==> src/rtl/uart_tx_mmio_pkg.sv <==
// Shared definitions for the memory-mapped UART transmitter: register map,
// access-size codes, STATUS bit positions and the serialiser state type.
package uart_tx_mmio_pkg;

    // Register select is addr[4:3]
    localparam logic [1:0] REG_TXDATA = 2'd0;
    localparam logic [1:0] REG_STATUS = 2'd1;
    localparam logic [1:0] REG_DIV    = 2'd2;
    localparam logic [1:0] REG_NONE   = 2'd3;

    localparam logic [1:0] SZ_B = 2'b00;
    localparam logic [1:0] SZ_H = 2'b01;
    localparam logic [1:0] SZ_W = 2'b10;
    localparam logic [1:0] SZ_D = 2'b11;

    localparam int unsigned ST_FULL      = 0;
    localparam int unsigned ST_EMPTY     = 1;
    localparam int unsigned ST_BUSY      = 2;
    localparam int unsigned ST_OVF       = 3;
    localparam int unsigned ST_COUNT_LSB = 8;

    typedef enum logic [1:0] {
        TX_IDLE,
        TX_START,
        TX_DATA,
        TX_STOP
    } tx_state_e;

    // A programmed divisor of zero behaves as one clock per bit
    function automatic logic [15:0] eff_div(input logic [15:0] div);
        return (div == '0) ? 16'd1 : div;
    endfunction

endpackage

==> src/rtl/uart_tx_mmio_if.sv <==
// CPU data-bus slice seen by the UART: decoded select, offset, direction,
// access size, write data and combinational read data.
interface uart_tx_mmio_if;
    logic        sel;
    logic [4:0]  addr;
    logic        rw;
    logic [1:0]  word;
    logic [63:0] wdata;
    logic [63:0] rdata;

    modport master (
        output sel, addr, rw, word, wdata,
        input  rdata
    );

    modport slave (
        input  sel, addr, rw, word, wdata,
        output rdata
    );
endinterface

==> src/rtl/uart_tx_mmio_sync_fifo.sv <==
// Synchronous FIFO with unregistered head output; the caller guarantees push
// only when not full (or when popping) and pop only when not empty.
module sync_fifo #(
    parameter int unsigned WIDTH = 8,
    parameter int unsigned DEPTH = 8
) (
    input  logic                       clk,
    input  logic                       rst,
    input  logic                       push,
    input  logic                       pop,
    input  logic [WIDTH-1:0]           wdata,
    output logic [WIDTH-1:0]           rdata,
    output logic                       full,
    output logic                       empty,
    output logic [$clog2(DEPTH):0]     count
);

    localparam int unsigned PW = $clog2(DEPTH);
    localparam int unsigned CW = PW + 1;

    logic [WIDTH-1:0] mem_q [DEPTH];
    logic [PW-1:0]    wr_ptr_q, wr_ptr_d;
    logic [PW-1:0]    rd_ptr_q, rd_ptr_d;
    logic [CW-1:0]    count_q,  count_d;

    always_comb begin
        wr_ptr_d = wr_ptr_q;
        rd_ptr_d = rd_ptr_q;
        count_d  = count_q;
        if (push) wr_ptr_d = wr_ptr_q + 1'b1;
        if (pop)  rd_ptr_d = rd_ptr_q + 1'b1;
        unique case ({push, pop})
            2'b10:   count_d = count_q + 1'b1;
            2'b01:   count_d = count_q - 1'b1;
            default: count_d = count_q;
        endcase
    end

    always_ff @(posedge clk or posedge rst) begin
        if (rst) begin
            wr_ptr_q <= '0;
            rd_ptr_q <= '0;
            count_q  <= '0;
        end else begin
            wr_ptr_q <= wr_ptr_d;
            rd_ptr_q <= rd_ptr_d;
            count_q  <= count_d;
        end
    end

    // Storage needs no reset; validity is tracked by count_q
    always_ff @(posedge clk) begin
        if (push) mem_q[wr_ptr_q] <= wdata;
    end

    assign rdata = mem_q[rd_ptr_q];
    assign full  = (count_q == CW'(DEPTH));
    assign empty = (count_q == '0);
    assign count = count_q;

endmodule

==> src/rtl/uart_tx_mmio.sv <==
// Memory-mapped 8N1 UART transmitter: bus decode, STATUS/DIV registers,
// bit timer and serialiser FSM draining a TX FIFO onto txd.
module uart_tx_mmio
    import uart_tx_mmio_pkg::*;
#(
    parameter int unsigned FIFO_DEPTH  = 8,
    parameter int unsigned DEFAULT_DIV = 434
) (
    input  logic          clk,
    input  logic          rst,
    uart_tx_mmio_if.slave bus,
    output logic          txd,
    output logic          irq
);

    localparam int unsigned CW = $clog2(FIFO_DEPTH) + 1;

    logic [1:0]    reg_sel;
    logic          wr_en;
    logic          push_req;
    logic          status_wr;
    logic          div_wr;
    logic          fifo_push;
    logic          fifo_pop;
    logic          fifo_full;
    logic          fifo_empty;
    logic [7:0]    fifo_rdata;
    logic [CW-1:0] fifo_count;
    logic          overflow;
    logic [15:0]   bit_load;

    tx_state_e     state_q, state_d;
    logic [15:0]   timer_q, timer_d;
    logic [2:0]    idx_q,   idx_d;
    logic [7:0]    shift_q, shift_d;
    logic          txd_q,   txd_d;
    logic          ovf_q,   ovf_d;
    logic [15:0]   div_q,   div_d;

    logic          unused_bus;
    assign unused_bus = ^{bus.wdata[63:16], bus.addr[2:0]};

    assign reg_sel   = bus.addr[4:3];
    assign wr_en     = bus.sel && bus.rw;
    assign push_req  = wr_en && (reg_sel == REG_TXDATA);
    assign status_wr = wr_en && (reg_sel == REG_STATUS);
    assign div_wr    = wr_en && (reg_sel == REG_DIV);

    // A full FIFO still accepts a byte when the serialiser frees a slot this cycle
    assign fifo_pop  = (state_q == TX_IDLE) && !fifo_empty;
    assign fifo_push = push_req && (!fifo_full || fifo_pop);
    assign overflow  = push_req && !fifo_push;

    sync_fifo #(
        .WIDTH (8),
        .DEPTH (FIFO_DEPTH)
    ) u_fifo (
        .clk   (clk),
        .rst   (rst),
        .push  (fifo_push),
        .pop   (fifo_pop),
        .wdata (bus.wdata[7:0]),
        .rdata (fifo_rdata),
        .full  (fifo_full),
        .empty (fifo_empty),
        .count (fifo_count)
    );

    always_comb begin
        ovf_d = ovf_q;
        if (status_wr) ovf_d = 1'b0;
        if (overflow)  ovf_d = 1'b1;

        div_d = div_q;
        if (div_wr) begin
            if (bus.word == SZ_B) div_d = {div_q[15:8], bus.wdata[7:0]};
            else                  div_d = bus.wdata[15:0];
        end
    end

    // Reloaded only on bit boundaries, so a DIV write never stretches the current bit
    assign bit_load = eff_div(div_q) - 16'd1;

    always_comb begin
        state_d = state_q;
        timer_d = timer_q;
        idx_d   = idx_q;
        shift_d = shift_q;
        unique case (state_q)
            TX_IDLE: begin
                if (!fifo_empty) begin
                    shift_d = fifo_rdata;
                    timer_d = bit_load;
                    state_d = TX_START;
                end
            end
            TX_START: begin
                if (timer_q == '0) begin
                    timer_d = bit_load;
                    idx_d   = '0;
                    state_d = TX_DATA;
                end else begin
                    timer_d = timer_q - 16'd1;
                end
            end
            TX_DATA: begin
                if (timer_q == '0) begin
                    timer_d = bit_load;
                    shift_d = {1'b0, shift_q[7:1]};
                    if (idx_q == 3'd7) state_d = TX_STOP;
                    else               idx_d   = idx_q + 3'd1;
                end else begin
                    timer_d = timer_q - 16'd1;
                end
            end
            TX_STOP: begin
                if (timer_q == '0) state_d = TX_IDLE;
                else               timer_d = timer_q - 16'd1;
            end
            default: state_d = TX_IDLE;
        endcase

        // Line level registered from next state so txd lines up with state_q
        unique case (state_d)
            TX_START: txd_d = 1'b0;
            TX_DATA:  txd_d = shift_d[0];
            default:  txd_d = 1'b1;
        endcase
    end

    always_ff @(posedge clk or posedge rst) begin
        if (rst) begin
            state_q <= TX_IDLE;
            timer_q <= '0;
            idx_q   <= '0;
            shift_q <= '0;
            txd_q   <= 1'b1;
            ovf_q   <= 1'b0;
            div_q   <= 16'(DEFAULT_DIV);
        end else begin
            state_q <= state_d;
            timer_q <= timer_d;
            idx_q   <= idx_d;
            shift_q <= shift_d;
            txd_q   <= txd_d;
            ovf_q   <= ovf_d;
            div_q   <= div_d;
        end
    end

    assign txd = txd_q;
    assign irq = fifo_empty && (state_q == TX_IDLE);

    always_comb begin
        bus.rdata = '0;
        if (bus.sel && !bus.rw) begin
            unique case (reg_sel)
                REG_STATUS: begin
                    bus.rdata[ST_FULL]                = fifo_full;
                    bus.rdata[ST_EMPTY]               = fifo_empty;
                    bus.rdata[ST_BUSY]                = (state_q != TX_IDLE);
                    bus.rdata[ST_OVF]                 = ovf_q;
                    bus.rdata[ST_COUNT_LSB +: 8]      = 8'(fifo_count);
                end
                REG_DIV:  bus.rdata[15:0] = div_q;
                default:  bus.rdata = '0;
            endcase
        end
    end

endmodule
==> src/flat_wrapper.sv <==
// flat-port wrapper written by rule: the top's interface ports become plain ports
module uart_tx_mmio_flat import uart_tx_mmio_pkg::*;
#(
    parameter int unsigned FIFO_DEPTH  = 8,
    parameter int unsigned DEFAULT_DIV = 434
)
  (clk, rst, txd, irq, bus_sel, bus_addr, bus_rw, bus_word, bus_wdata, bus_rdata);
  uart_tx_mmio_if bus_i ();
  input  logic clk;
  input  logic rst;
  output logic txd;
  output logic irq;
  input wire logic [$bits(bus_i.sel)-1:0] bus_sel;
  input wire logic [$bits(bus_i.addr)-1:0] bus_addr;
  input wire logic [$bits(bus_i.rw)-1:0] bus_rw;
  input wire logic [$bits(bus_i.word)-1:0] bus_word;
  input wire logic [$bits(bus_i.wdata)-1:0] bus_wdata;
  output wire logic [$bits(bus_i.rdata)-1:0] bus_rdata;
  assign bus_i.sel = bus_sel;
  assign bus_i.addr = bus_addr;
  assign bus_i.rw = bus_rw;
  assign bus_i.word = bus_word;
  assign bus_i.wdata = bus_wdata;
  assign bus_rdata = bus_i.rdata;
  uart_tx_mmio #(.FIFO_DEPTH(FIFO_DEPTH), .DEFAULT_DIV(DEFAULT_DIV)) u_core (.clk(clk), .rst(rst), .bus(bus_i), .txd(txd), .irq(irq));
endmodule
==> config.mk <==
export PLATFORM = asap7
export DESIGN_NAME = uart_tx_mmio_flat
export DESIGN_NICKNAME = d
export VERILOG_FILES = /design/src/rtl/uart_tx_mmio_pkg.sv /design/src/rtl/uart_tx_mmio_if.sv /design/src/rtl/uart_tx_mmio_sync_fifo.sv /design/src/rtl/uart_tx_mmio.sv /design/src/flat_wrapper.sv
export SDC_FILE = /design/constraint.sdc
export NUM_CORES = 1
export LEC_CHECK = 0
export BUFFER_PORTS_ARGS = -buffer_cell BUFx2_ASAP7_75t_R
export CAP_MARGIN = 20
export CELL_PAD_IN_SITES_DETAIL_PLACEMENT = 0
export CELL_PAD_IN_SITES_GLOBAL_PLACEMENT = 1
export CORE_AREA = 2 2 18 18.2
export CORNER = BC
export DETAILED_ROUTE_END_ITERATION = 8
export DIE_AREA = 0 0 20 20.2
export GPL_TIMING_DRIVEN = 0
export PLACE_DENSITY_LB_ADDON = 0.08
export REMOVE_ABC_BUFFERS = 1
export SLEW_MARGIN = 5
export SYNTH_ARGS = -nofsm -noshare
export SYNTH_HDL_FRONTEND = slang
export SYNTH_SLANG_ARGS = --single-unit
export TNS_END_PERCENT = 5
==> constraint.sdc <==
# times in ps, capacitances in fF
create_clock -name clk -period 230 [get_ports clk]
set_input_delay 46 -clock clk [delete_from_list [all_inputs] [get_ports clk]]
set_output_delay 46 -clock clk [all_outputs]
set_load 1 [all_outputs]
-- Word-level counts from Yosys, hierarchy flattened
Memory sizes are Yosys's and may differ from the RTL's.
Cells that the tools add are included.
- bitwise gates (word level): 1
- reductions and logical operators: 30
- $add $sub $neg: 7
- mux-type cells: 28
- eq/ne operators: 16
- operator list (operator ; count):
    $mux 16 ; 5
    $pmux 16 s3 ; 1
    $logic_not 16->1 ; 2
    $pmux 8 s2 ; 2
    $sub 16x1->16 const B ; 2
    $mux 8 ; 2
    $pmux 4 s2 ; 2
    $eq 2x2->1 const B ; 5
    $mux 2 ; 5
    $reduce_bool 2->1 ; 5
    $add 3x1->3 const B ; 3
    $logic_and 1x1->1 ; 9
    $mux 3 ; 3
    $eq 2x1->1 const B ; 4
    $pmux 2 s4 ; 1
    $logic_not 2->1 ; 3
    $ne 2x2->1 const B ; 3
    $pmux 3 s2 ; 1
    $add 4x1->4 const B ; 1
    $eq 4x4->1 const B ; 1
    $logic_not 1->1 ; 4
    $logic_not 4->1 ; 1
    $mux 1 ; 4
    $mux 4 ; 1
    other kinds (10) ; 12
- memory bits (writable): 64
- memories: 1
- flip-flop bits (word level): 57
- memory list (name ; words ; width ; rd ports ; clocked after Yosys merged registers in ; write ports ; RTL line ; RTL):
    u_core.u_fifo.mem_q ; 8 ; 8 ; 1 ; 0 ; 1 ; uart_tx_mmio_sync_fifo.sv:21 ; logic [WIDTH-1:0] mem_q [DEPTH];

-- Longest topological paths before layout
Gate-level depths: netlist of run 1.
- depth after elaboration: 8
- gate-level depth with buffers: 11

-- Hierarchy
Synthesis of run 1 repeated with hierarchy kept, for this count alone.
- cells, all modules: 748
- area total of the unflattened synthesis: 98.692 µm²
- modules (own cells, without submodules) (module ; area each (µm²) ; seq. area each (µm²) ; times used ; cells each):
    sync_fifo ; 51.759 ; 22.453 ; 1 ; 384
    uart_tx_mmio ; 46.933 ; 17.817 ; 1 ; 364

-- Worst setup path after synthesis of run 1
Ideal clock, no wire load.
- kind: register -> register
- start point: reg u_core.u_fifo.count_q[2] (netlist: u_core.u_fifo.count[2])
- end point: reg u_core.u_fifo.count_q[3] (netlist: u_core.u_fifo.count[3])
- required time: 215.3 ps
- stages on the path, launching flop included: 11
- setup time: 14.7 ps
- arrival: 240.9 ps
- setup slack: -25.6 ps
- cell sequence: DFFASRHQNx1 -> AND4x1 -> NOR2x1 -> NAND2x1 -> INVx1 -> FAx1 -> FAx1 -> INVx1 -> OR3x1 -> OA21x2 -> XNOR2x2
- longest elaborated chain between the ends: 7
- elaborated cells between the ends (all ways): 13
- RTL lines (element ; RTL line ; RTL):
    start: declaration ; uart_tx_mmio_sync_fifo.sv:24 ; logic [CW-1:0] count_q, count_d;
    start signal: assignment ; uart_tx_mmio_sync_fifo.sv:47 ; count_q <= count_d;
    $logic_not 4->1 ; uart_tx_mmio_sync_fifo.sv:58 ; assign empty = (count_q == '0);
    $logic_not 1->1 ; uart_tx_mmio.sv:50 ; assign fifo_pop = (state_q == TX_IDLE) && !fifo_empty;
    $logic_and 1x1->1 ; uart_tx_mmio.sv:50 ;
    $logic_or 1x1->1 ; uart_tx_mmio.sv:51 ; assign fifo_push = push_req && (!fifo_full || fifo_pop);
    $logic_and 1x1->1 ; uart_tx_mmio.sv:51 ;
    $eq 2x1->1 / $eq 2x2->1 (equally long branches) ; uart_tx_mmio_sync_fifo.sv:32 ; unique case ({push, pop})
    $pmux 4 s2 / $reduce_bool 2->1 (equally long branches) ; n/a ;
Parallel ways exist; a longest one is shown, timed or not.
A chain may end at the register's enable or synchronous reset.

-- Worst setup path after layout of run 1
- start point: reg u_core.u_fifo.count_q[2] (netlist: u_core.u_fifo.count[2])
- end point: out irq
- longest elaborated chain between the ends: 2
- RTL lines (element ; RTL line ; RTL):
    $logic_not 4->1 ; uart_tx_mmio_sync_fifo.sv:58 ;
    $logic_and 1x1->1 ; uart_tx_mmio.sv:152 ; assign irq = fifo_empty && (state_q == TX_IDLE);
    end: declaration ; flat_wrapper.sv:12 ; output logic irq;
Every way passes these cells.

==> results.txt, run 1 <==
----------------------------------------------------
[STA]
  Share of the clock period used by the worst path ... 1.03
  Final setup slack of the worst path ... -6.81 ps
  Setup Skew ... 4.32 ps
  Worst relative slew slack ... 0.601
  Shortest clock period the worst path allows after layout ... 237 ps
  Unrepaired setup endpoints after global routing ... true
  Setup Viol. Count Final ... 9
  Max-slew violations ... 0
  Final hold violations ... 0
  Actual transition at the worst max-transition pin ... 128 ps
  Setup total negative slack ... -20.5 ps
  Maximum clock frequency ... 4220 MHz

[GRT]
  Global route total overflow ... 0
  Aggregate global-route resource usage ... 0.0652
  Pin count of the biggest net entering global routing ... 33
  Wire length of the first global-routing pass ... 3410 microns
  Vias in the first global route ... 6,340

[Placed design]
  HPWL after detailed placement ... 1550 microns
  I/O Buffers ... 41
  Last weighted congestion value of the routability-driven placer ... 0.544

[Logic synthesis]
  Area fraction in and, or, nand and nor cells after synthesis ... 0.233
  Synthesized instance count ... 776
  Most area-hungry cell type in the Yosys netlist ... DFFASRHQNx1_ASAP7_75t_R
  Portion of synthesized cell area occupied by the leading cell type ... 0.216
  XOR/XNOR Fraction of Synth Area ... 0.0273
  Synth area leaders ... DFFASRHQNx1_ASAP7_75t_R 22%, DFFHQNx1_ASAP7_75t_R 19%, NAND2x1_ASAP7_75t_R 9.1%, OA21x2_ASAP7_75t_R 7.6%, BUFx2_ASAP7_75t_R 5.9%
  Yosys cell types ... 34
  Synthesis Warnings ... 1
  Fraction of the mapped netlist area in compound gates ... 0.217
  Adder-cell share of the synthesized area ... 0.00409
  Post-synthesis cell area ... 99.9 sq um
  Mean Syn Cell Area ... 0.129 sq um
  Share of the yosys chip area belonging to registers ... 0.403
  Combinational family with the most area after synthesis ... simple AND/OR/NAND/NOR gates
  Flops & latches, synth ... 121

[Critical path]
  Critical path capture point type ... primary output
  Required time of the worst setup path ... 184 ps
  Element type at the critical path start ... register
  Class of the most critical setup path ... register to primary output
  Peak fanout along the critical path ... 4
  Critical path data arrival time ... 191 ps

[Cells and area]
  Commonest cells after routing, fill and taps aside ... 102 x NAND2x1_ASAP7_75t_R, 74 x OA21x2_ASAP7_75t_R, 69 x INVx1_ASAP7_75t_R
  Total number of nets in the final design ... 960
  Most common cell after layout, fill and taps aside ... NAND2x1_ASAP7_75t_R
  Filler cell count in the final layout ... 1,354
  Post-synthesis to final-layout area growth ... 14.5%
  N_diodes ... 0
  Layout cell share with drive strength beyond 1 ... 0.327

[Clock tree]
  Clock buffer depth ... 2
  Clock sinks ... 121
  TritonCTS clock tree ... done
  Latest clock arrival within the worst-skew pair ... 62 ps
  Clock tree root driver cell ... BUFx4_ASAP7_75t_R
  Clock transition at the registers of the reported paths ... 14 ps
  H-Tree Depth ... 4
  Number of buffers created by CTS ... 17

[Drt]
  Number of detailed-routing iterations run before antenna repair ... 4
  Final wirelength ... 2210 microns
  Vias per cell ... 6.82
  Number of vias after detailed routing ... 6,918
  Number of DRC violations after detailed-routing iteration 0 ... 198
  Routed length per instance ... 2.18 microns
  Post-DRT Antenna Nets ... 0
  DRC Markers ... 0

[Job]
  Max-cap violations ... 0

[Pwr]
  Power, Total ... 3280 uW
  P per Cell Area ... 28,600 nW/um^2
  Worst voltage drop across the vdd grid ... 7.48 mV
  LEAKAGE ... 0.0719 uW

[Floorplanning]
  Initial core utilization ... 0.394
  Num rows ... 59
  Io pins ... 141
  Die area ... 404 sq um
  Core Area ... 254 sq um
  Die span in y ... 20.2 microns
  Die extent in x ... 20 microns

[Status]
  Violations in the final reports ... setup timing
  Run status ... finished, violations left

[Min path]
  Worst hold-check path type ... primary input to async pin

----------------------------------------------------
-- sequential cells by signal (all words and copies together), names as in the netlist --
register / flops
u_core.u_fifo.mem_q: 64
u_core.div_q: 16
u_core.timer_q: 16
u_core.shift_q: 8
u_core.u_fifo.count: 4
u_core.idx_q: 3
u_core.u_fifo.rd_ptr_q: 3
u_core.u_fifo.wr_ptr_q: 3
u_core.state_q: 2
u_core.ovf_q: 1
u_core.txd: 1
-- critical path: stages, from the launching register on --
cell,delay [ps]
DFFASRHQNx1_ASAP7_75t_R,49
AND4x2_ASAP7_75t_R,35
BUFx6f_ASAP7_75t_R,16
AND2x4_ASAP7_75t_R,15
BUFx6f_ASAP7_75t_R,12
-- kinds of logic (layout without fill, tap and decap cells) --
logic type                 Yosys count  count (layout)
and+or+nand+nor                    259             260
AOI/OAI and AO/OA                  199             200
buffers and inverters              176             191
DFF                                121             121
xor gates and xnor gates            17              17
adders and majority gates            2               2
other                                2             105
-- power breakdown --
part	switching [uW]	internal [uW]
Sequential	242	1170
Combinational	317	481
Clock	381	681
-- final timing paths --
check	from	to	slack, ps	cells after the start
worst max-delay path	u_core.u_fifo.count[2]$_DFFE_PP0P_	irq	-7	4
worst min-delay path	rst	u_core.shift_q[5]$_DFFE_PP0P_	2	2
worst max register to register	u_core.u_fifo.count[2]$_DFFE_PP0P_	u_core.u_fifo.count[3]$_DFFE_PP0P_	-5	10
worst min register to register	u_core.timer_q[15]$_DFFE_PP0P_	u_core.timer_q[15]$_DFFE_PP0P_	41	1
min in group clk	bus_addr[4]	u_core.ovf_q$_DFFE_PP0P_	3	3
max in group asynchronous	rst	u_core.div_q[4]$_DFFE_PP1P_	130	3
-- area by class of cell --
cell class | count | area [sq um] | area share
clock buffer | 23 | 5.26 | 0.0460
clock inverter | 9 | 0.860 | 0.00752
inverter | 73 | 3.27 | 0.0285
multi-input combinational | 479 | 48.9 | 0.427
sequential | 121 | 40.3 | 0.352
tap | 118 | 3.44 | 0.0301
tie | 105 | 4.59 | 0.0401
timing repair buffer | 86 | 7.84 | 0.0686
-- synth_stat cells --
cell,number
AO21x2_ASAP7_75t_R,1
AOI221x1_ASAP7_75t_R,2
AO221x1_ASAP7_75t_R,8
OA211x2_ASAP7_75t_R,33
BUFx6f_ASAP7_75t_R,8
AND3x1_ASAP7_75t_R,26
TIEHIx1_ASAP7_75t_R,1
AOI21x1_ASAP7_75t_R,7
OAI22x1_ASAP7_75t_R,11
XNOR2x2_ASAP7_75t_R,14
TIELOx1_ASAP7_75t_R,1
AOI22x1_ASAP7_75t_R,4
NOR2x1_ASAP7_75t_R,42
OA21x2_ASAP7_75t_R,74
OR2x2_ASAP7_75t_R,9
NAND3x1_ASAP7_75t_R,1
AOI211x1_ASAP7_75t_R,1
AND5x1_ASAP7_75t_R,4
NAND2x1_ASAP7_75t_R,104
INVx1_ASAP7_75t_R,73
FAx1_ASAP7_75t_R,2
BUFx2_ASAP7_75t_R,81
AND4x1_ASAP7_75t_R,20
AND2x2_ASAP7_75t_R,19
OAI21x1_ASAP7_75t_R,7
OR3x1_ASAP7_75t_R,26
AO22x1_ASAP7_75t_R,1
AO21x1_ASAP7_75t_R,47
XOR2x2_ASAP7_75t_R,3
OR4x1_ASAP7_75t_R,8
DFFHQNx1_ASAP7_75t_R,64
DFFASRHQNx1_ASAP7_75t_R,57
BUFx3_ASAP7_75t_R,14
AO32x1_ASAP7_75t_R,3
-- per-stage QoR --
step / util / setup slack, ps / area, sq um / cells / hold WS [ps]
finish: 0.451 / -6.81 / 114 / 1014 / 2.45
global route: 0.451 / -14.8 / 114 / 1014 / 0.534
CTS: 0.443 / -20.4 / 112 / 997 / 1.92
detailed placement: 0.409 / -92.4 / 104 / 940 / 40.5
global placement: 0.404 / -129 / 103 / 935 / 40.1
floorplan: - / -88.6 / 96.1 / 776 / 38.6
-- routing by layer --
layer  GRT usage  wire length, microns
M7             0                     0
M6             0                     0
M5        0.0155                    57
M4        0.0227                   155
M3         0.125                  1030
M2         0.156                   967
-- what timing repair did --
action | CTS | global route
gates cloned | 2 | 0
endpoints found under the setup margin | 114 | 66
hold endpoints to repair | 9 | 0
setup buffers | 14 | 17
pin swaps | 11 | 10
resized for setup | 21 | 8
hold buffers | 9 | 0
Note: power is estimated with default switching activity, not from simulation.
==> run 2, diff against run 1 <==
- CORE_AREA: 2 2 18 18.2 -> 2 2 17.9 18.1
- DIE_AREA: 0 0 20 20.2 -> 0 0 19.9 20.1
- SYNTH_HIERARCHICAL: not set -> 1
- SYNTH_MINIMUM_KEEP_SIZE: not set -> 0
==> results.txt, run 2 <==
----------------------------------------------------
[Logic synthesis]
  Mean Syn Cell Area ... 0.132 sq um (+2.5%)
  Fraction of the mapped netlist area in compound gates ... 0.220 (+0.00281)
  Primary flip-flop cell chosen by synthesis mapping ... DFFHQNx1_ASAP7_75t_R
  Area fraction in and, or, nand and nor cells after synthesis ... 0.213 (-0.0202)
  Post-synthesis cell area ... 98.7 sq um (-1.2%)
  Most instantiated cells after synthesis ... 83 x INVx1_ASAP7_75t_R, 74 x NAND2x1_ASAP7_75t_R, 64 x DFFHQNx1_ASAP7_75t_R, 64 x NOR2x1_ASAP7_75t_R, 63 x AO21x1_ASAP7_75t_R
  Most frequent cell after synthesis ... INVx1_ASAP7_75t_R
  Combinational family with the most area after synthesis ... compound AO/OA/AOI/OAI gates
  Share of the yosys chip area belonging to registers ... 0.408 (+0.00494)
  Portion of synthesized cell area occupied by the leading cell type ... 0.219 (+0.00265)
  Synthesized instance count ... 748 (-3.6%)
  Async S/R FF share, synth ... 0.471 (unchanged)
  Flops & latches, synth ... 121 (unchanged)
  XOR/XNOR Fraction of Synth Area ... 0.0293 (+0.00196)
  Yosys cell types ... 45 (+32%)
  Most area-hungry cell type in the Yosys netlist ... DFFASRHQNx1_ASAP7_75t_R
  Synthesis Warnings ... 34 (+33)
  Adder-cell share of the synthesized area ... 0.00207 (-0.00202)
  Synth area leaders ... DFFASRHQNx1_ASAP7_75t_R 22%, DFFHQNx1_ASAP7_75t_R 19%, NAND2x1_ASAP7_75t_R 6.6%, NOR2x1_ASAP7_75t_R 5.7%, AO21x1_ASAP7_75t_R 5.6%

[Pwr]
  Reg power frac ... 0.463 (+0.031)
  Combinational Power Share ... 0.247 (+0.003)
  P per Cell Area ... 28,700 nW/um^2 (+0.11%)
  Clock group share of total power ... 0.289 (-0.035)
  Net load switching power ... 976 uW (+3.7%)
  Power, Total ... 3240 uW (-1.1%)
  Worst voltage drop across the vdd grid ... 9.68 mV (+29%)
  LEAKAGE ... 0.0712 uW (-1.0%)
  Share of total power consumed by net switching ... 0.301 (+0.0140)
  Pint ... 2260 uW (-3.1%)

[Drt]
  Number of vias after detailed routing ... 6,655 (-3.8%)
  Final wirelength ... 2240 microns (+1.4%)
  Number of DRC violations after detailed-routing iteration 0 ... 123 (-38%)
  Vias per cell ... 6.68 (-2.1%)
  Post-DRT Antenna Nets ... 0 (unchanged)
  Routed length per instance ... 2.25 microns (+3.2%)
  DRC Markers ... 0 (unchanged)
  Number of detailed-routing iterations run before antenna repair ... 4 (unchanged)

[STA]
  Unrepaired setup endpoints after global routing ... true
  Setup total negative slack ... -598 ps (-578 ps)
  Final hold violations ... 0 (unchanged)
  Shortest clock period the worst path allows after layout ... 247 ps (+9.95 ps)
  Actual transition at the worst max-transition pin ... 98.4 ps (-29.4 ps)
  Setup Viol. Count Final ... 67 (+58)
  Share of the clock period used by the worst path ... 1.07 (+0.0433)
  Max-slew violations ... 0 (unchanged)
  Worst relative slew slack ... 0.693 (+0.0920)
  Final setup slack of the worst path ... -16.8 ps (-9.95 ps)
  Maximum clock frequency ... 4050 MHz (-4.0%)
  Setup Skew ... 4.63 ps (+0.311 ps)

[Critical path]
  Required time of the worst setup path ... 277 ps (+93 ps)
  Most numerous cell on the critical path ... AND2x4_ASAP7_75t_R
  Class of the most critical setup path ... register to register
  List of cells traversed by the critical path ... AND3x2 -> AND2x4 -> OR2x6 -> INVx8 -> OA21x2 -> INVx3 -> AND2x4 -> FAx1 -> INVx1 -> AND3x1 -> AO21x1 -> XNOR2x2
  Critical Path Slowest Stage Cell ... DFFASRHQNx1_ASAP7_75t_R
  Critical path capture point type ... register
  Peak fanout along the critical path ... 3 (-1)
  Critical path data arrival time ... 294 ps (+103 ps)
  Element type at the critical path start ... register
  Top cell family by delay on the critical path ... simple AND/OR/NAND/NOR gates
  Slowest stage delay, CP ... 43 ps (-6 ps)
  Buf+Inv Stages, Crit Path ... 3 (+1)

[GRT]
  Vias in the first global route ... 6,256 (-1.3%)
  Wire length of the first global-routing pass ... 3400 microns (-0.23%)
  Pin count of the biggest net entering global routing ... 34 (+3.0%)
  Global route total overflow ... 0 (unchanged)
  Aggregate global-route resource usage ... 0.0668 (+0.00161)

[Clock tree]
  Clock buffer depth ... 2 (unchanged)
  TritonCTS clock tree ... done
  Clock sinks ... 121 (unchanged)
  Clock tree root driver cell ... BUFx4_ASAP7_75t_R
  Clock transition at the registers of the reported paths ... 11 ps (-3 ps)
  H-Tree Depth ... 4 (unchanged)
  Latest clock arrival within the worst-skew pair ... 63 ps (about the same)
  Number of buffers created by CTS ... 17 (unchanged)

[Floorplanning]
  Num rows ... 59 (unchanged)
  Core Area ... 252 sq um (-0.68%)
  Io pins ... 141 (unchanged)
  Initial core utilization ... 0.392 (-0.00211)
  Die extent in x ... 19.9 microns (-0.50%)
  Die span in y ... 20.1 microns (-0.50%)
  Die area ... 400 sq um (-0.99%)

[Cells and area]
  Total number of nets in the final design ... 941 (-2.0%)
  Filler cell count in the final layout ... 1,296 (-4.3%)
  Most common cell after layout, fill and taps aside ... INVx1_ASAP7_75t_R
  Post-synthesis to final-layout area growth ... 14.5% (about the same)
  Area used by multi-input combinational logic ... 46.6 sq um (-4.7%)
  Layout cell share with drive strength beyond 1 ... 0.320 (-0.00696)
  Commonest cells after routing, fill and taps aside ... 81 x INVx1_ASAP7_75t_R, 71 x NAND2x1_ASAP7_75t_R, 64 x NOR2x1_ASAP7_75t_R, 64 x DFFHQNx1_ASAP7_75t_R, 63 x AO21x1_ASAP7_75t_R
  Regs by FF count ... u_core/u_fifo/mem_q x64, u_core/div_q x16, u_core/timer_q x16
  N_diodes ... 0 (unchanged)
  Number of flip-flops in the largest register ... 64 (unchanged)
  Largest register by flop count ... u_core/u_fifo/mem_q
  Register cell area after layout ... 40.3 sq um (unchanged)
  Final Instance Area ... 113 sq um (-1.2%)

[Placed design]
  HPWL after detailed placement ... 1580 microns (+1.8%)
  I/O Buffers ... 41 (unchanged)
  Last weighted congestion value of the routability-driven placer ... 0.551 (+1.3%)
  Total placed instance area ... 102 sq um (-1.6%)

[Status]
  Violations in the final reports ... setup timing
  Run status ... finished, violations left

[Job]
  Max-cap violations ... 0 (unchanged)

[Min path]
  Worst hold-check path type ... primary input to register

----------------------------------------------------
==> run 2: timing repair <==
item,CTS,global route
cloned,2,1
gates resized for setup,35,11
pin swaps,23,11
endpoints found under the hold margin,18,0
endpoints found under the setup margin,102,73
hold buffers,9,0
setup buffers,27,0
==> run 2: worst paths after layout <==
check	from	to	slack, ps	cells after the start
max reg2reg	u_core/u_fifo/count[0]$_DFFE_PP0P_	u_core/u_fifo/count[2]$_DFFE_PP0P_	-17	12
min	bus_addr[4]	u_core/ovf_q$_DFFE_PP0P_	5	3
max	u_core/u_fifo/count[0]$_DFFE_PP0P_	u_core/u_fifo/count[2]$_DFFE_PP0P_	-17	12
min reg2reg	u_core/timer_q[10]$_DFFE_PP0P_	u_core/timer_q[10]$_DFFE_PP0P_	42	1
max in group asynchronous	rst	u_core/txd$_DFF_PP1_	143	4
min in group asynchronous	rst	u_core/u_fifo/count[2]$_DFFE_PP0P_	10	3
==> run 2: kinds of logic after synthesis <==
family                     after synthesis
and+or+nand+nor                        228
AOI/OAI and AO/OA                      202
buffers and inverters                  175
DFF                                    121
xor gates and xnor gates                18
other                                    3
adders and majority gates                1
==> run 2: worst reg2reg max path, stage by stage (launching register included) <==
cell                     delay [ps]
DFFASRHQNx1_ASAP7_75t_R          43
AND3x2_ASAP7_75t_R               25
AND2x4_ASAP7_75t_R               16
OR2x6_ASAP7_75t_R                20
INVx8_ASAP7_75t_R                 6
OA21x2_ASAP7_75t_R               21
INVx3_ASAP7_75t_R                 9
AND2x4_ASAP7_75t_R               15
FAx1_ASAP7_75t_R                 15
INVx1_ASAP7_75t_R                10
AND3x1_ASAP7_75t_R               18
AO21x1_ASAP7_75t_R               13
XNOR2x2_ASAP7_75t_R              21
==> run 2: metrics by stage <==
step	setup WS [ps]	hold slack, ps	utilization	instances
final	-16.8	4.75	0.448	996
after global routing	-23.8	2.26	0.448	996
after CTS	-18.9	2.71	0.446	995
after detailed placement	-111	40.9	0.405	925
after global placement	-110	40.3	0.401	921
after floorplan	-71.4	38.5	-	762
==> run 2: layout make-up <==
| cell class | count | area share |
|---|---|---|
| Tap cell | 118 | 0.0304 |
| Clock inverter | 10 | 0.0106 |
| Timing Repair Buffer | 84 | 0.0752 |
| Tie cell | 105 | 0.0406 |
| Sequential cell | 121 | 0.356 |
| Inverter | 87 | 0.0360 |
| Multi-Input combinational cell | 449 | 0.412 |
| Clock buffer | 22 | 0.0384 |
==> run 2: power groups by stage <==
stage | sequential (uW) | clock (uW) | combinational (uW)
2_1_floorplan | 1490 | 0 | 681
3_3_place_gp | 1520 | 0 | 747
3_5_place_dp | 1520 | 0 | 761
4_1_cts | 1500 | 946 | 796
5_1_grt | 1520 | 974 | 842
6_report | 1500 | 937 | 802
==> run 2: per-layer routing <==
metal,wire length (microns),part of all wire,track usage,vias up
M1,-,-,-,2591
M2,883,0.39,0.143,3708
M3,1170,0.52,0.143,277
M4,111,0.050,0.0183,79
M5,75,0.034,0.0196,0
M6,0,0,0,0
M7,0,0,0,-
==> run 3, diff against run 2 <==
- CORE_AREA: 2 2 17.9 18.1 -> 2 2 19.7 16.4
- DIE_AREA: 0 0 19.9 20.1 -> 0 0 21.7 18.4
- MAX_ROUTING_LAYER: not set -> M5
==> results.txt, run 3 (same netlist as run 2, synthesis figures left out) <==
----------------------------------------------------
[Status]
  Run status ... finished, violations left
  Violations in the final reports ... setup timing

[Critical path]
  Critical Path Slowest Stage Cell ... DFFASRHQNx1_ASAP7_75t_R
  Element type at the critical path start ... register
  Origin of the worst setup path ... u_core/timer_q[8]$_DFFE_PP0P_
  Critical path data arrival time ... 293 ps (about the same)
  Peak fanout along the critical path ... 12 (+9)
  Slowest stage delay, CP ... 50 ps (+6 ps)
  Critical path capture point type ... register
  Class of the most critical setup path ... register to register
  Worst reg2reg startpoint ... u_core/timer_q[8]$_DFFE_PP0P_
  Top cell family by delay on the critical path ... simple AND/OR/NAND/NOR gates
  List of cells traversed by the critical path ... AND3x1 -> AND5x2 -> AOI21x1 -> BUFx6f -> AND2x4 -> OA211x2 -> AOI211x1
  Required time of the worst setup path ... 276 ps (-2 ps)
  Buf+Inv Stages, Crit Path ... 1 (-2)

[STA]
  Final hold violations ... 0 (unchanged)
  Unrepaired setup endpoints after global routing ... true
  Setup Skew ... 3.64 ps (-0.988 ps)
  Share of the clock period used by the worst path ... 1.08 (+0.00380)
  Actual transition at the worst max-transition pin ... 100 ps (+1.92 ps)
  Worst relative slew slack ... 0.687 (-0.00599)
  Setup Viol. Count Final ... 78 (+16%)
  Maximum clock frequency ... 4040 MHz (-0.35%)
  Hold slack final ... 8.27 ps (+3.52 ps)
  Final setup slack of the worst path ... -17.6 ps (-0.873 ps)
  Max-slew violations ... 0 (unchanged)
  Shortest clock period the worst path allows after layout ... 248 ps (+0.873 ps)

[Pwr]
  Worst voltage drop across the vdd grid ... 6.44 mV (-33%)
  Power, Total ... 3260 uW (+0.51%)
  LEAKAGE ... 0.0685 uW (-3.7%)
  P per Cell Area ... 29,400 nW/um^2 (+2.4%)

[GRT]
  Global route total overflow ... 0 (unchanged)
  Aggregate global-route resource usage ... 0.0837 (+0.0169)
  Pin count of the biggest net entering global routing ... 36 (+5.9%)
  Vias in the first global route ... 6,042 (-3.4%)
  Wire length of the first global-routing pass ... 3260 microns (-4.2%)

[Cells and area]
  Commonest cells after routing, fill and taps aside ... 79 x INVx1_ASAP7_75t_R, 74 x NAND2x1_ASAP7_75t_R, 64 x NOR2x1_ASAP7_75t_R, 64 x DFFHQNx1_ASAP7_75t_R, 62 x AO21x1_ASAP7_75t_R
  Largest register by flop count ... u_core/u_fifo/mem_q
  N_diodes ... 0 (unchanged)
  Layout cell share with drive strength beyond 1 ... 0.317 (-0.00311)
  Total number of nets in the final design ... 937 (-0.43%)
  Number of flip-flops in the largest register ... 64 (unchanged)
  Post-synthesis to final-layout area growth ... 12.4%
  Fraction of the core area covered by cells at the end of the flow ... 0.449 (about the same)
  Most common cell after layout, fill and taps aside ... INVx1_ASAP7_75t_R
  Regs by FF count ... u_core/u_fifo/mem_q x64, u_core/div_q x16, u_core/timer_q x16

[Min path]
  Worst hold-check path type ... primary input to async pin

[Floorplanning]
  Initial core utilization ... 0.399 (+0.00774)
  Die span in y ... 18.4 microns (-8.5%)
  Die area ... 399 sq um (-0.18%)
  Core Area ... 247 sq um (-1.9%)
  Io pins ... 141 (unchanged)
  Num rows ... 52 (-12%)
  Die extent in x ... 21.7 microns (+9.0%)

[Placed design]
  HPWL after detailed placement ... 1550 microns (-1.8%)
  I/O Buffers ... 41 (unchanged)
  Last weighted congestion value of the routability-driven placer ... 0.584 (+6.0%)
  Pre-CTS setup slack ... -111 ps (+0.230 ps)

[Job]
  Max-cap violations ... 0 (unchanged)

[Clock tree]
  Latest clock arrival within the worst-skew pair ... 62 ps (about the same)
  Clock buffer depth ... 2 (unchanged)
  Clock tree root driver cell ... BUFx4_ASAP7_75t_R
  Clock transition at the registers of the reported paths ... 12 ps (about the same)
  Number of buffers created by CTS ... 17 (unchanged)
  H-Tree Depth ... 4 (unchanged)
  TritonCTS clock tree ... done
  Clock sinks ... 121 (unchanged)

[Drt]
  Number of DRC violations after detailed-routing iteration 0 ... 182 (+48%)
  Final wirelength ... 2140 microns (-4.2%)
  Number of detailed-routing iterations run before antenna repair ... 4 (unchanged)
  DRC Markers ... 0 (unchanged)
  Vias per cell ... 6.84 (+2.4%)
  Number of vias after detailed routing ... 6,693 (+0.57%)
  Routed length per instance ... 2.19 microns (-2.5%)
  Post-DRT Antenna Nets ... 0 (unchanged)

----------------------------------------------------
-- run 3: where the power goes --
group / switching, uW / internal (uW)
clock: 356 / 608
sequential: 267 / 1230
combinational: 318 / 476
-- run 3: stage by stage --
step	instance area, sq um	setup TNS, ps	std cells
after floorplan	94.6	-2834	762
after global placement	101	-6736	907
after detailed placement	101	-6500	909
after CTS	110	-563	971
after global routing	111	-1197	978
final	111	-706	978
-- run 3: tightest hold or removal path, cell delays in order --
cell and delay [ps]:
BUFx2_ASAP7_75t_R 10, BUFx2_ASAP7_75t_R 13, INVx2_ASAP7_75t_R 20
-- run 3: cell type report --
| class | count | area (sq um) |
|---|---|---|
| Clock buffer | 23 | 4.83 |
| Sequential cell | 121 | 40.3 |
| Timing Repair Buffer | 80 | 7.12 |
| Tie cell | 105 | 4.59 |
| Fill cell | 1250 | 136 |
| Inverter | 87 | 4.10 |
| Clock inverter | 9 | 0.685 |
| Multi-Input combinational cell | 449 | 46.3 |
| Tap cell | 104 | 3.03 |
-- run 3: path summary, 6_finish.rpt --
kind | end | slack (ps) | depth (start not counted)
max | u_core/timer_q[5]$_DFFE_PP0P_ | -18 | 7
min | u_core/div_q[14]$_DFFE_PP0P_ | 8 | 3
max reg2reg | u_core/timer_q[5]$_DFFE_PP0P_ | -18 | 7
min reg2reg | u_core/timer_q[10]$_DFFE_PP0P_ | 41 | 1
max in group asynchronous | u_core/txd$_DFF_PP1_ | 148 | 4
min in group clk | u_core/u_fifo/mem_q[4][7]$_DFFE_PP_ | 8 | 2
-- run 3: layer usage --
metal  up-vias  wire length [microns]  share of wire  track usage
M6           0                      0              0            -
M3         312                    918           0.43        0.110
M5           0                     55          0.026       0.0168
M2        3736                   1000           0.47        0.164
M7           -                      0              0            -
M1        2583                      -              -            -
M4          62                    167          0.078       0.0245
-- run 3: timing repair --
item / CTS / global route
setup buffers: 21 / 6
endpoints found under the hold margin: 30 / 1
pin swaps: 11 / 11
hold buffers: 9 / 1
endpoints found under the setup margin: 102 / 91
gates resized for setup: 16 / 8
